[src/rtl/vga_fb_reader.sv]
// Video read engine: 640x480@60 timing, 64x48 RGB332 cell scan scaled SCALE x SCALE, two-tick pixel pipeline.
// Pixel-tick latency is 2 for RGB, syncs and o_active alike; there is no backpressure, and everything holds while i_en is low.
module vga_fb_reader #(
   parameter int unsigned H_ACTIVE  = 640,
   parameter int unsigned H_FP      = 16,
   parameter int unsigned H_SYNC    = 96,
   parameter int unsigned H_BP      = 48,
   parameter int unsigned V_ACTIVE  = 480,
   parameter int unsigned V_FP      = 10,
   parameter int unsigned V_SYNC    = 2,
   parameter int unsigned V_BP      = 33,
   parameter int unsigned SCALE     = 10,
   parameter logic        SYNC_POL  = 1'b0,
   parameter logic [11:0] ADDR_BASE = 12'h000
) (
   input  logic        i_clk,
   input  logic        i_rst,
   input  logic        i_en,
   input  logic [7:0]  i_dout,
   output logic [11:0] o_addr,
   output logic        o_hsync,
   output logic        o_vsync,
   output logic [2:0]  o_r,
   output logic [2:0]  o_g,
   output logic [1:0]  o_b,
   output logic        o_active,
   output logic        o_frame_start
);

   localparam int unsigned H_TOTAL = H_ACTIVE + H_FP + H_SYNC + H_BP;
   localparam int unsigned V_TOTAL = V_ACTIVE + V_FP + V_SYNC + V_BP;

   localparam logic [9:0] LP_H_ACT    = 10'(H_ACTIVE);
   localparam logic [9:0] LP_H_LAST   = 10'(H_TOTAL - 1);
   localparam logic [9:0] LP_HS_BEG   = 10'(H_ACTIVE + H_FP);
   localparam logic [9:0] LP_HS_END   = 10'(H_ACTIVE + H_FP + H_SYNC);
   localparam logic [9:0] LP_V_ACT    = 10'(V_ACTIVE);
   localparam logic [9:0] LP_V_LAST   = 10'(V_TOTAL - 1);
   localparam logic [9:0] LP_VS_BEG   = 10'(V_ACTIVE + V_FP);
   localparam logic [9:0] LP_VS_END   = 10'(V_ACTIVE + V_FP + V_SYNC);
   localparam logic [7:0] LP_SUB_LAST = 8'(SCALE - 1);

   logic [9:0]  r_h, r_v;
   logic [7:0]  r_hsub, r_vsub;
   logic [6:0]  r_col;
   logic [5:0]  r_row;
   logic        r_active_d1, r_hs_d1, r_vs_d1, r_fs_d1;

   logic        w_h_vis, w_v_vis, w_hs, w_vs, w_h_last, w_v_last;
   logic [11:0] w_addr;

   assign w_h_vis  = (r_h < LP_H_ACT);
   assign w_v_vis  = (r_v < LP_V_ACT);
   assign w_hs     = (r_h >= LP_HS_BEG) && (r_h < LP_HS_END);
   assign w_vs     = (r_v >= LP_VS_BEG) && (r_v < LP_VS_END);
   assign w_h_last = (r_h == LP_H_LAST);
   assign w_v_last = (r_v == LP_V_LAST);
   // Row stride is 64 cells; sum deliberately wraps mod 4096.
   assign w_addr   = ADDR_BASE + {r_row, 6'b0} + {5'b0, r_col};

   always_ff @(posedge i_clk or posedge i_rst) begin
      if (i_rst) begin
         r_h    <= '0;
         r_v    <= '0;
         r_hsub <= '0;
         r_vsub <= '0;
         r_col  <= '0;
         r_row  <= '0;
      end else if (i_en) begin
         if (w_h_last) begin
            r_h    <= '0;
            r_hsub <= '0;
            r_col  <= '0;
            if (w_v_last) begin
               r_v    <= '0;
               r_vsub <= '0;
               r_row  <= '0;
            end else begin
               r_v <= r_v + 10'd1;
               if (w_v_vis) begin
                  if (r_vsub == LP_SUB_LAST) begin
                     r_vsub <= '0;
                     r_row  <= r_row + 6'd1;
                  end else begin
                     r_vsub <= r_vsub + 8'd1;
                  end
               end
            end
         end else begin
            r_h <= r_h + 10'd1;
            if (w_h_vis) begin
               if (r_hsub == LP_SUB_LAST) begin
                  r_hsub <= '0;
                  r_col  <= r_col + 7'd1;
               end else begin
                  r_hsub <= r_hsub + 8'd1;
               end
            end
         end
      end
   end

   always_ff @(posedge i_clk or posedge i_rst) begin
      if (i_rst) begin
         o_addr        <= ADDR_BASE;
         r_active_d1   <= 1'b0;
         r_hs_d1       <= 1'b0;
         r_vs_d1       <= 1'b0;
         r_fs_d1       <= 1'b0;
         o_r           <= '0;
         o_g           <= '0;
         o_b           <= '0;
         o_active      <= 1'b0;
         o_hsync       <= ~SYNC_POL;
         o_vsync       <= ~SYNC_POL;
         o_frame_start <= 1'b0;
      end else begin
         o_frame_start <= 1'b0;
         if (i_en) begin
            if (w_h_vis && w_v_vis) begin
               o_addr <= w_addr;
            end
            r_active_d1   <= w_h_vis && w_v_vis;
            r_hs_d1       <= w_hs;
            r_vs_d1       <= w_vs;
            r_fs_d1       <= (r_h == 10'd0) && (r_v == 10'd0);
            // RAM data for the previous tick's address is valid by now.
            o_r           <= r_active_d1 ? i_dout[7:5] : 3'd0;
            o_g           <= r_active_d1 ? i_dout[4:2] : 3'd0;
            o_b           <= r_active_d1 ? i_dout[1:0] : 2'd0;
            o_active      <= r_active_d1;
            o_hsync       <= r_hs_d1 ? SYNC_POL : ~SYNC_POL;
            o_vsync       <= r_vs_d1 ? SYNC_POL : ~SYNC_POL;
            o_frame_start <= r_fs_d1;
         end
      end
   end

endmodule

[config.mk]
export PLATFORM = ihp-sg13g2
export DESIGN_NAME = vga_fb_reader
export DESIGN_NICKNAME = d
export VERILOG_FILES = /design/src/rtl/vga_fb_reader.sv
export SDC_FILE = /design/constraint.sdc
export NUM_CORES = 1
export LEC_CHECK = 0
export ABC_AREA = 1
export BUFFER_PORTS_ARGS = -buffer_cell sg13g2_buf_4
export CAP_MARGIN = 20
export CORE_ASPECT_RATIO = 0.75
export CORE_MARGIN = 24
export CORE_UTILIZATION = 50
export CTS_BUF_LIST = sg13g2_buf_16
export CTS_CLUSTER_DIAMETER = 80
export DETAILED_ROUTE_END_ITERATION = 10
export PLACE_DENSITY_LB_ADDON = 0.12
export SLEW_MARGIN = 10
export SYNTH_ARGS = -nofsm -noshare
export SYNTH_HDL_FRONTEND = slang
export SYNTH_SLANG_ARGS = --single-unit
[constraint.sdc]
create_clock -name i_clk -period 2.1 [get_ports i_clk]
set_input_delay 0.42 -clock i_clk [delete_from_list [all_inputs] [get_ports i_clk]]
set_output_delay 0.42 -clock i_clk [all_outputs]
set_load 0.03 [all_outputs]
==> results of run 1 <==
## where the power goes
part           internal, mW  switching, mW
combinational         0.199          0.278
sequential             2.26          0.120
clock                  1.17          0.482
## how the worst max path moves through the flow
| stage | start | end | slack (ps) | depth (start not counted) |
|---|---|---|---|---|
| CTS | r_h[4] | r_row[5] | 580 | 8 |
| global placement | i_en | r_row[3] | 560 | 8 |
| global route | r_h[4] | r_row[3] | 350 | 8 |
| detailed placement | i_en | r_row[3] | 510 | 8 |
| floorplan | i_rst | o_active | 130 | 1 |
| finish | r_h[4] | r_row[5] | 580 | 8 |
## cells in the mapped netlist, drive strengths merged
cell / n
a21oi: 28
nand3b: 3
buf: 8
and3: 1
or2: 1
inv: 59
nand2: 95
nand4: 6
nor4: 7
nor2: 59
a22oi: 1
and2: 1
xor2: 5
a21o: 2
o21ai: 34
nor3: 17
nand3: 33
nand2b: 9
nor2b: 6
dfrbpq: 77
mux2: 1
xnor2: 16
## cell type report
| cell class | instances | area (um^2) | share of cell area |
|---|---|---|---|
| inverters | 59 | 336 | 0.0396 |
| clock inverters | 3 | 16.3 | 0.00193 |
| clock buffers | 17 | 771 | 0.0909 |
| multi-input cells | 325 | 2880 | 0.340 |
| repair buffers | 63 | 706 | 0.0832 |
| flip-flops and latches | 77 | 3770 | 0.445 |
## worst reg2reg max path, stage delays in order (launching register included)
cell and delay [ps]:
dfrbpq_1 230, nand3_1 190, nor2_2 150, nand3_1 200, nor2_2 130, buf_1 250
nand2_2 130, nand2_1 50, nand2_1 50
## metrics by stage
step | setup slack, ps | utilization | hold slack (ps) | std cells
2_1_floorplan | 134 | - | 251 | 469
3_3_place_gp | 559 | 0.570 | 276 | 524
3_5_place_dp | 505 | 0.570 | 284 | 524
4_1_cts | 583 | 0.629 | 282 | 544
5_1_grt | 355 | 0.629 | 304 | 544
6_report | 585 | 0.629 | 275 | 544
## layer usage
metal	track usage	routed length, um	share of wire	up-vias
Metal1	-	-	-	1727
Metal2	0.147	6200	0.51	1443
Metal3	0.107	5700	0.47	45
Metal4	0	186	0.015	0
Metal5	0	0	0	-
## registers in the layout, indices dropped and copies added (netlist names), 2 cells and up
register  flops
r_col         7
o_r           3
o_g           3
r_row         6
o_addr       12
o_b           2
r_vsub        8
r_h          10
r_hsub        8
r_v          10
## kinds of logic after synthesis
kind of cell,after synthesis
flops,77
simple gates,238
xor+xnor,21
buf+inv,67
compound gates,65
mux,1
==> flow_summary_export.csv, run 1 <==
group,metric,value,unit
min_path,min_path_type,"flop to flop",
routing,routed-via-count,3215,
flow_run,cap_violations,0,
critical_path,cp_top_family,"simple AND/OR/NAND/NOR gates",
logic_synthesis,synth-xor-area-share,0.0431,
logic_synthesis,ys_types,28,
global_routing,grt_pass1_vias,3322,
status,status,"finished with violations",
power,power-per-cell-area,531,mW/mm^2
critical_path,cp_num_buf_inv,1,
critical_path,critPathRequiredTime,2190,ps
final_layout,diodes,0,
logic_synthesis,ys_seq_elements,77,
clock_network,cts_tree,"done",
final_layout,nets,554,
critical_path,timing.rr.start,"r_h[4]",
global_routing,antenna_found_initial,0,
critical_path,slowest_stage,"buf_1",
timing,fanout_violations,1,
min_path,hold_path_end,"o_frame_start",
status,violations,"fanout limit",
place,place_area,0.00769,mm^2
global_routing,grt_start_max_net_pins,17,
timing,grt_setup_unrepaired,"false",
critical_path,reg2reg_to,"r_row[5]",
global_routing,grt_pass1_wl,20100,um
timing,finalMaxSlewViolations,0,
logic_synthesis,yosys_warnings,1,
clock_network,clk_pin_slew,20,ps
critical_path,crit_path_start_kind,"flop",
critical_path,criticalPathCategory,"flop to flop",
final_layout,layout-drive-gt1-share,0.118,
critical_path,path_cells,"nand3_1, nor2_2, nand3_1, nor2_2, buf_1, nand2_2, nand2_1, nand2_1",
critical_path,cp-end-kind,"flop",
logic_synthesis,synth_comb_area_leader,"simple AND/OR/NAND/NOR gates",
floorplanning,row_count,26,
timing,finalHoldViolCount,0,
routing,wire_per_inst,22.2,um
critical_path,crit_fanout,8,
final_layout,finish.instance_area,0.00848,mm^2
floorplanning,dieHeight,151,um
min_path,min_from,"r_fs_d1",
logic_synthesis,yosys.area.top_type_share,0.533,
routing,detail-route-antenna-nets,0,
logic_synthesis,synth_cells,469,
final_layout,area_growth_syn_to_layout,19.8,%
critical_path,worstPathArrival,1600,ps
global_routing,grt_util_all_layers,0.0624,
logic_synthesis,avgSynthCellArea,15.1,um^2
clock_network,numCtsBuffers,17,
power,p_total,4.51,mW
power,p_leak,368,nW
timing,fin_crit_sh,0.722,
floorplanning,die_w,185,um
floorplanning,io_pins,35,
timing,setup_tns,0,ps
timing,fmax,660,MHz
critical_path,reg2reg_depth,8,
clock_network,htree_levels,4,
routing,vias_per_cell,5.91,
clock_network,cts_resized,0,
logic_synthesis,seq_area_frac_synth,0.533,
floorplanning,dieArea,0.0280,mm^2
clock_network,cts_buffer_depth,2,
logic_synthesis,synth_area,0.00708,mm^2
floorplanning,core,0.0135,mm^2
clock_network,postCtsSetupBuffers,0,
timing,setup-violations-final,0,
global_routing,grt_overflow,0,
timing,worst_pin_slew,295,ps
place,numPortBuffers,34,
floorplanning,initial_core_util,0.525,
clock_network,cts_hold_buf,0,
min_path,worstHoldPathCells,2,
power,ir_worst_vdd,6.54,mV
final_layout,final_common_cell,"nand2_1",
timing,worst_clock_skew,5.66,ps
routing,drc,0,
routing,first_pass_iters,4,
routing,wl,12100,um
logic_synthesis,muxShareOfSynthArea,0.00256,
logic_synthesis,synth_top_area_cell,"dfrbpq_1",
place,hpwl,9200,um
timing,period_needed,1520,ps
floorplanning,tap_cells,0,
routing,drtIter0Drc,168,
timing,slew_headroom,0.883,
critical_path,crit_path_max_incr_delay,250,ps
critical_path,rrSetupSlack,580,ps
logic_synthesis,synth-simple-area-share,0.277,
logic_synthesis,synth.area.top_cells,"dfrbpq_1 53%, nand2_1 9.4%, nor2_1 5.4%, inv_1 4.4%, o21ai_1 4.4%",
logic_synthesis,synth_fp_nets,480,
clock_network,insertion_delay,210,ps
clock_network,cts.sinks,77,
final_layout,layout_common_cells,"92 x nand2_1, 77 x dfrbpq_1, 60 x inv_1",
logic_synthesis,synth_compound_gate_area_share,0.0846,
place,gp_congestion,0.472,
clock_network,cts_root_buffer,"buf_16",
final_layout,fill_cells,683,
No activity file was read; power rests on OpenSTA's default activity.
==> run 2, diff against run 1 <==
Clock period 2.1 ns to 1.23 ns, I/O delays scaled along.
==> run 2 against run 1 <==
Effect of this change: the flow still finishes with violations (fanout limit); final area up 5.7%; power is 75% higher; hold slack lost 70 ps; combinational power grew 110%; sequential cell count did not move; via count up 8.1%; wire length rose by 11%; non-clock buffer count up 46; register-to-register slack worse by 570 ps; core utilization up 3.6 points.
==> flow_summary_export.csv, run 2 (synthesized netlist as in run 1, its figures left out) <==
group,metric,value,unit
status,status,"finished with violations",
status,violations,"fanout limit",
routing,detail-route-antenna-nets,0,
timing,whs,205,ps
global_routing,grt_pass1_vias,3518,
routing,drc,0,
clock_network,cts_root_buffer,"buf_16",
floorplanning,row_count,26,
critical_path,cp-end-kind,"flop",
final_layout,largest_reg_flops,12,
timing,setup-violations-final,0,
routing,first_pass_iters,5,
routing,vias_per_cell,5.89,
place,hpwl,9770,um
floorplanning,dieHeight,151,um
timing,finalHoldViolCount,0,
timing,grt_setup_unrepaired,"true",
critical_path,criticalPathCategory,"flop to flop",
clock_network,numCtsBuffers,17,
global_routing,grt_pass1_wl,21700,um
timing,period_needed,1210,ps
clock_network,insertion_delay,220,ps
routing,routed-via-count,3476,
floorplanning,tap_cells,0,
routing,wl_metal3,6100,um
min_path,worstHoldPathCells,3,
power,p_leak,342,nW
floorplanning,core,0.0135,mm^2
critical_path,worstPathArrival,1300,ps
routing,wire_per_inst,22.8,um
final_layout,layout_common_cells,"88 x nand2_1, 71 x dfrbpq_1, 58 x buf_1",
global_routing,grt_start_max_net_pins,17,
critical_path,rrSetupSlack,20,ps
final_layout,final_common_cell,"nand2_1",
routing,metal4_length,296,um
clock_network,htree_levels,4,
clock_network,clk_pin_slew,20,ps
timing,fanout_violations,1,
critical_path,timing.rr.start,"r_h[4]",
final_layout,utilization,0.665,
min_path,min_from,"i_dout[3]",
power,power-per-cell-area,879,mW/mm^2
final_layout,layout-drive-gt1-share,0.171,
place,numPortBuffers,34,
final_layout,area_growth_syn_to_layout,26.7,%
clock_network,cts_hold_buf,0,
routing,drtIter0Drc,205,
final_layout,largest_register,"o_addr",
power,ir_worst_vdd,8.71,mV
timing,worst_clock_skew,13.9,ps
timing,worst_pin_slew,222,ps
critical_path,crit_path_start_kind,"flop",
clock_network,cts_buffer_depth,2,
critical_path,crit_path_max_incr_delay,190,ps
critical_path,reg2reg_depth,9,
timing,slew_headroom,0.912,
min_path,min_path_type,"input port to flop",
floorplanning,io_pins,35,
critical_path,crit_fanout,8,
clock_network,cts.sinks,77,
timing,fin_crit_sh,0.985,
timing,fmax,825,MHz
floorplanning,die_w,185,um
global_routing,grt_overflow,0,
critical_path,critPathRequiredTime,1320,ps
floorplanning,initial_core_util,0.525,
flow_run,cap_violations,0,
timing,finalMaxSlewViolations,0,
global_routing,grt_util_all_layers,0.0673,
clock_network,cts_tree,"done",
critical_path,path_cells,"nand3_1, buf_2, nor2_2, nand2_2, buf_1, nand2_2, buf_1, nand3_1, o21ai_1",
min_path,hold_path_end,"o_g[1]",
floorplanning,dieArea,0.0280,mm^2
place,gp_congestion,0.471,
critical_path,reg2reg_to,"r_hsub[3]",
final_layout,largestRegisters,"o_addr: 12 flops, r_h: 10 flops, r_v: 10 flops",
global_routing,antenna_found_initial,0,
final_layout,diodes,0,
final_layout,nets,600,
power,p_total,7.88,mW
routing,routedLengthmetal2,7070,um
routing,wl,13500,um
critical_path,slowest_stage,"dfrbpq_1",
-- run 2: cell type report --
| cell class | instances | area, um^2 |
|---|---|---|
| clock inverters | 3 | 16.3 |
| repair buffers | 109 | 1120 |
| multi-input cells | 325 | 2930 |
| clock buffers | 17 | 771 |
| flip-flops and latches | 77 | 3780 |
| fillers | 674 | 4530 |
| inverters | 59 | 341 |
-- run 2: worst max path at each step --
| stage | startpoint | to | slack (ps) | depth (start not counted) |
|---|---|---|---|---|
| after global placement | r_h[3] | r_vsub[5] | -40 | 7 |
| after global routing | r_h[4] | r_hsub[3] | -70 | 9 |
| after CTS | r_h[2] | r_vsub[0] | -2 | 7 |
| final | r_h[4] | r_hsub[3] | 20 | 9 |
| after floorplan | i_rst | o_active | 110 | 1 |
| after detailed placement | r_h[2] | r_vsub[0] | -60 | 7 |
-- run 2: where the power goes --
group	internal, mW	switching, mW
sequential	3.87	0.200
combinational	0.423	0.578
clock	2.00	0.819
-- run 2: through the flow --
stage	setup WS (ps)	area, um^2	cells	TNS, ps
detailed placement	-55.1	7950	551	-268
global placement	-44.1	7950	551	-232
global route	-65.7	8970	590	-603
finish	18.5	8970	590	0
floorplan	107	7080	469	0
CTS	-2.47	8780	576	-2.47
-- run 2: repair_timing --
action                     4_1_cts  5_1_grt
gates resized for setup          1       24
pin swaps                        4        9
setup endpoints to repair       13       36
setup buffers                    5       14
-- run 2: worst max-delay path, delay by kind of cell, from the launching register on --
kind	cells	cell delay, ps
AOI/OAI and AO/OA	1	40
DFF	1	190
and+or+nand+nor	5	520
buffers and inverters	3	330
-- run 2: routing by layer --
layer	vias to the layer above	share of wire	track usage
Metal5	-	0	0
Metal4	0	0.022	0
Metal3	59	0.45	0.111
Metal2	1595	0.53	0.165
Metal1	1822	-	-
==> run 3, diff against run 2 <==
Settings changed: GPL_TIMING_DRIVEN set to 0.
==> run 3 against run 2 <==
Effect of this change: the flow still finishes with violations (fanout limit); global-route usage down 0.25 points; maximum frequency is 0.73% higher; first-iteration DRC count increased by 19%; clock power about the same; setup slack gained 8.7 ps; critical endpoint is now r_row[5]; largest power group unchanged; via count fell by 4.5%; final cell count is 3.6% lower; non-clock buffer count fell by 21; register-to-register slack about the same.
==> flow_summary_export.csv, run 3 (synthesized netlist as in run 1, its figures left out) <==
group,metric,value,unit
status,status,"finished with violations",
status,violations,"fanout limit",
timing,period_needed,1200,ps
timing,whs,206,ps
global_routing,grt_start_max_net_pins,17,
critical_path,cp-end-kind,"flop",
final_layout,largestRegisters,"o_addr: 12 flops, r_h: 10 flops, r_v: 10 flops",
timing,fanout_violations,1,
power,swShare,0.197,
clock_network,cts_tree,"done",
global_routing,grt_pass1_vias,3384,
floorplanning,die_w,185,um
final_layout,layout_common_cells,"77 x nand2_1, 71 x dfrbpq_1, 56 x inv_1",
final_layout,finish.instance_area,0.00892,mm^2
critical_path,critPathRequiredTime,1320,ps
routing,wl,13000,um
place,hpwl,9600,um
critical_path,crit_fanout,5,
clock_network,insertion_delay,210,ps
flow_run,cap_violations,0,
clock_network,cts_root_buffer,"buf_16",
timing,fmax,831,MHz
floorplanning,core,0.0135,mm^2
power,clkPwrFrac,0.362,
final_layout,largest_reg_flops,12,
final_layout,layout-drive-gt1-share,0.195,
global_routing,antenna_found_initial,0,
global_routing,grt_pass1_wl,20800,um
routing,routed-via-count,3321,
floorplanning,io_pins,35,
power,power_frac_seq,0.522,
power,ir_worst_vdd,25.5,mV
critical_path,criticalPathCategory,"flop to flop",
timing,finalHoldViolCount,0,
timing,fin_ws,27.3,ps
power,p_leak,348,nW
floorplanning,dieHeight,151,um
final_layout,diodes,0,
final_layout,nets,579,
routing,drc,0,
place,gp_congestion,0.471,
final_layout,fill_cells,669,
clock_network,htree_levels,4,
place,place_ws,-326,ps
clock_network,clk_pin_slew,20,ps
timing,grt_setup_unrepaired,"true",
critical_path,worstPathArrival,1300,ps
routing,detail-route-antenna-nets,0,
floorplanning,initial_core_util,0.525,
routing,drtIter0Drc,243,
timing,setup-violations-final,0,
floorplanning,dieArea,0.0280,mm^2
power,p_sw,1.53,mW
timing,worst_clock_skew,4.65,ps
power,combPwrFrac,0.116,
floorplanning,row_count,26,
final_layout,largest_register,"o_addr",
clock_network,cts.sinks,77,
place,place_area,0.00773,mm^2
clock_network,cts_hold_buf,0,
floorplanning,tap_cells,0,
place,numPortBuffers,33,
power,p_total,7.79,mW
power,p_int,6.26,mW
routing,first_pass_iters,4,
timing,slew_headroom,0.887,
global_routing,grt_util_all_layers,0.0648,
timing,setup_tns,0,ps
clock_network,cts_buffer_depth,2,
routing,vias_per_cell,5.84,
timing,worst_pin_slew,282,ps
min_path,min_path_type,"input port to flop",
timing,fin_crit_sh,0.978,
timing,finalMaxSlewViolations,0,
global_routing,grt_overflow,0,
clock_network,numCtsBuffers,17,
routing,wire_per_inst,22.8,um
power,power-per-cell-area,874,mW/mm^2
critical_path,crit_path_start_kind,"flop",
final_layout,final_common_cell,"nand2_1",
final_layout,area_growth_syn_to_layout,26.0,%
-- run 3: changes by cell type in the layout (fill, tap and decap cells not counted), moves of 2 or more --
cell	before	now
nand2_1	88	77
buf_8	3	5
buf_1	58	40
buf_2	12	7
nand2_2	7	18
-- run 3: worst max-delay path: stages, from the launching register on --
cell      delay [ps]
dfrbpq_1         200
nand3_1          100
buf_2            110
nor2_2            60
nand3_1          150
nor2_2           130
buf_1            100
nand2_2          110
nand2_2           60
nand2_2           40
-- run 3: layer usage --
layer / vias to the layer above / wire length (um) / GRT usage
Metal5: - / 0 / 0
Metal4: 0 / 217 / 0
Metal3: 52 / 5770 / 0.104
Metal2: 1492 / 6990 / 0.163
Metal1: 1777 / - / -
-- run 3: cell type report --
cell class | instances | area, um^2 | area share
Sequential cell | 77 | 3780 | 0.424
Clock buffer | 17 | 771 | 0.0865
Inverter | 59 | 343 | 0.0385
Timing Repair Buffer | 80 | 934 | 0.105
Multi-Input combinational cell | 325 | 2980 | 0.334
Buffer | 8 | 90.7 | 0.0102
Clock inverter | 3 | 16.3 | 0.00183
-- run 3: final timing paths --
path | endpoint | cells after the start | slack (ps) | from
setup / recovery | r_row[5] | 9 | 30 | r_h[3]
hold / removal | o_g[0] | 3 | 210 | i_dout[2]
setup reg to reg | r_row[5] | 9 | 30 | r_h[3]
hold reg to reg | o_frame_start | 2 | 270 | r_fs_d1
max in group asynchronous | r_v[5] | 5 | 190 | i_rst
min in group asynchronous | r_col[5] | 3 | 400 | i_rst
-- run 3: power groups by stage --
| stage | Sequential, mW | Combinational, mW | Clock, mW |
|---|---|---|---|
| after floorplan | 4.11 | 0.478 | 0 |
| after global placement | 4.07 | 0.786 | 0 |
| final | 4.07 | 0.907 | 2.82 |
| after CTS | 4.06 | 0.861 | 2.85 |
| after global routing | 4.10 | 1.01 | 2.95 |
| after detailed placement | 4.08 | 0.821 | 0 |
-- run 3: timing repair --
| action | 4_1_cts | 5_1_grt |
|---|---|---|
| setup endpoints to repair | 41 | 47 |
| gates resized for setup | 16 | 34 |
| endpoints found under the hold margin | 0 | 0 |
| setup buffers | 16 | 10 |
| pin swaps | 10 | 16 |
-- run 3: stage by stage --
stage	util	cells
after global routing	0.661	569
final	0.661	569
after detailed placement	0.573	525
after global placement	0.560	502
after floorplan	-	469
after CTS	0.645	561
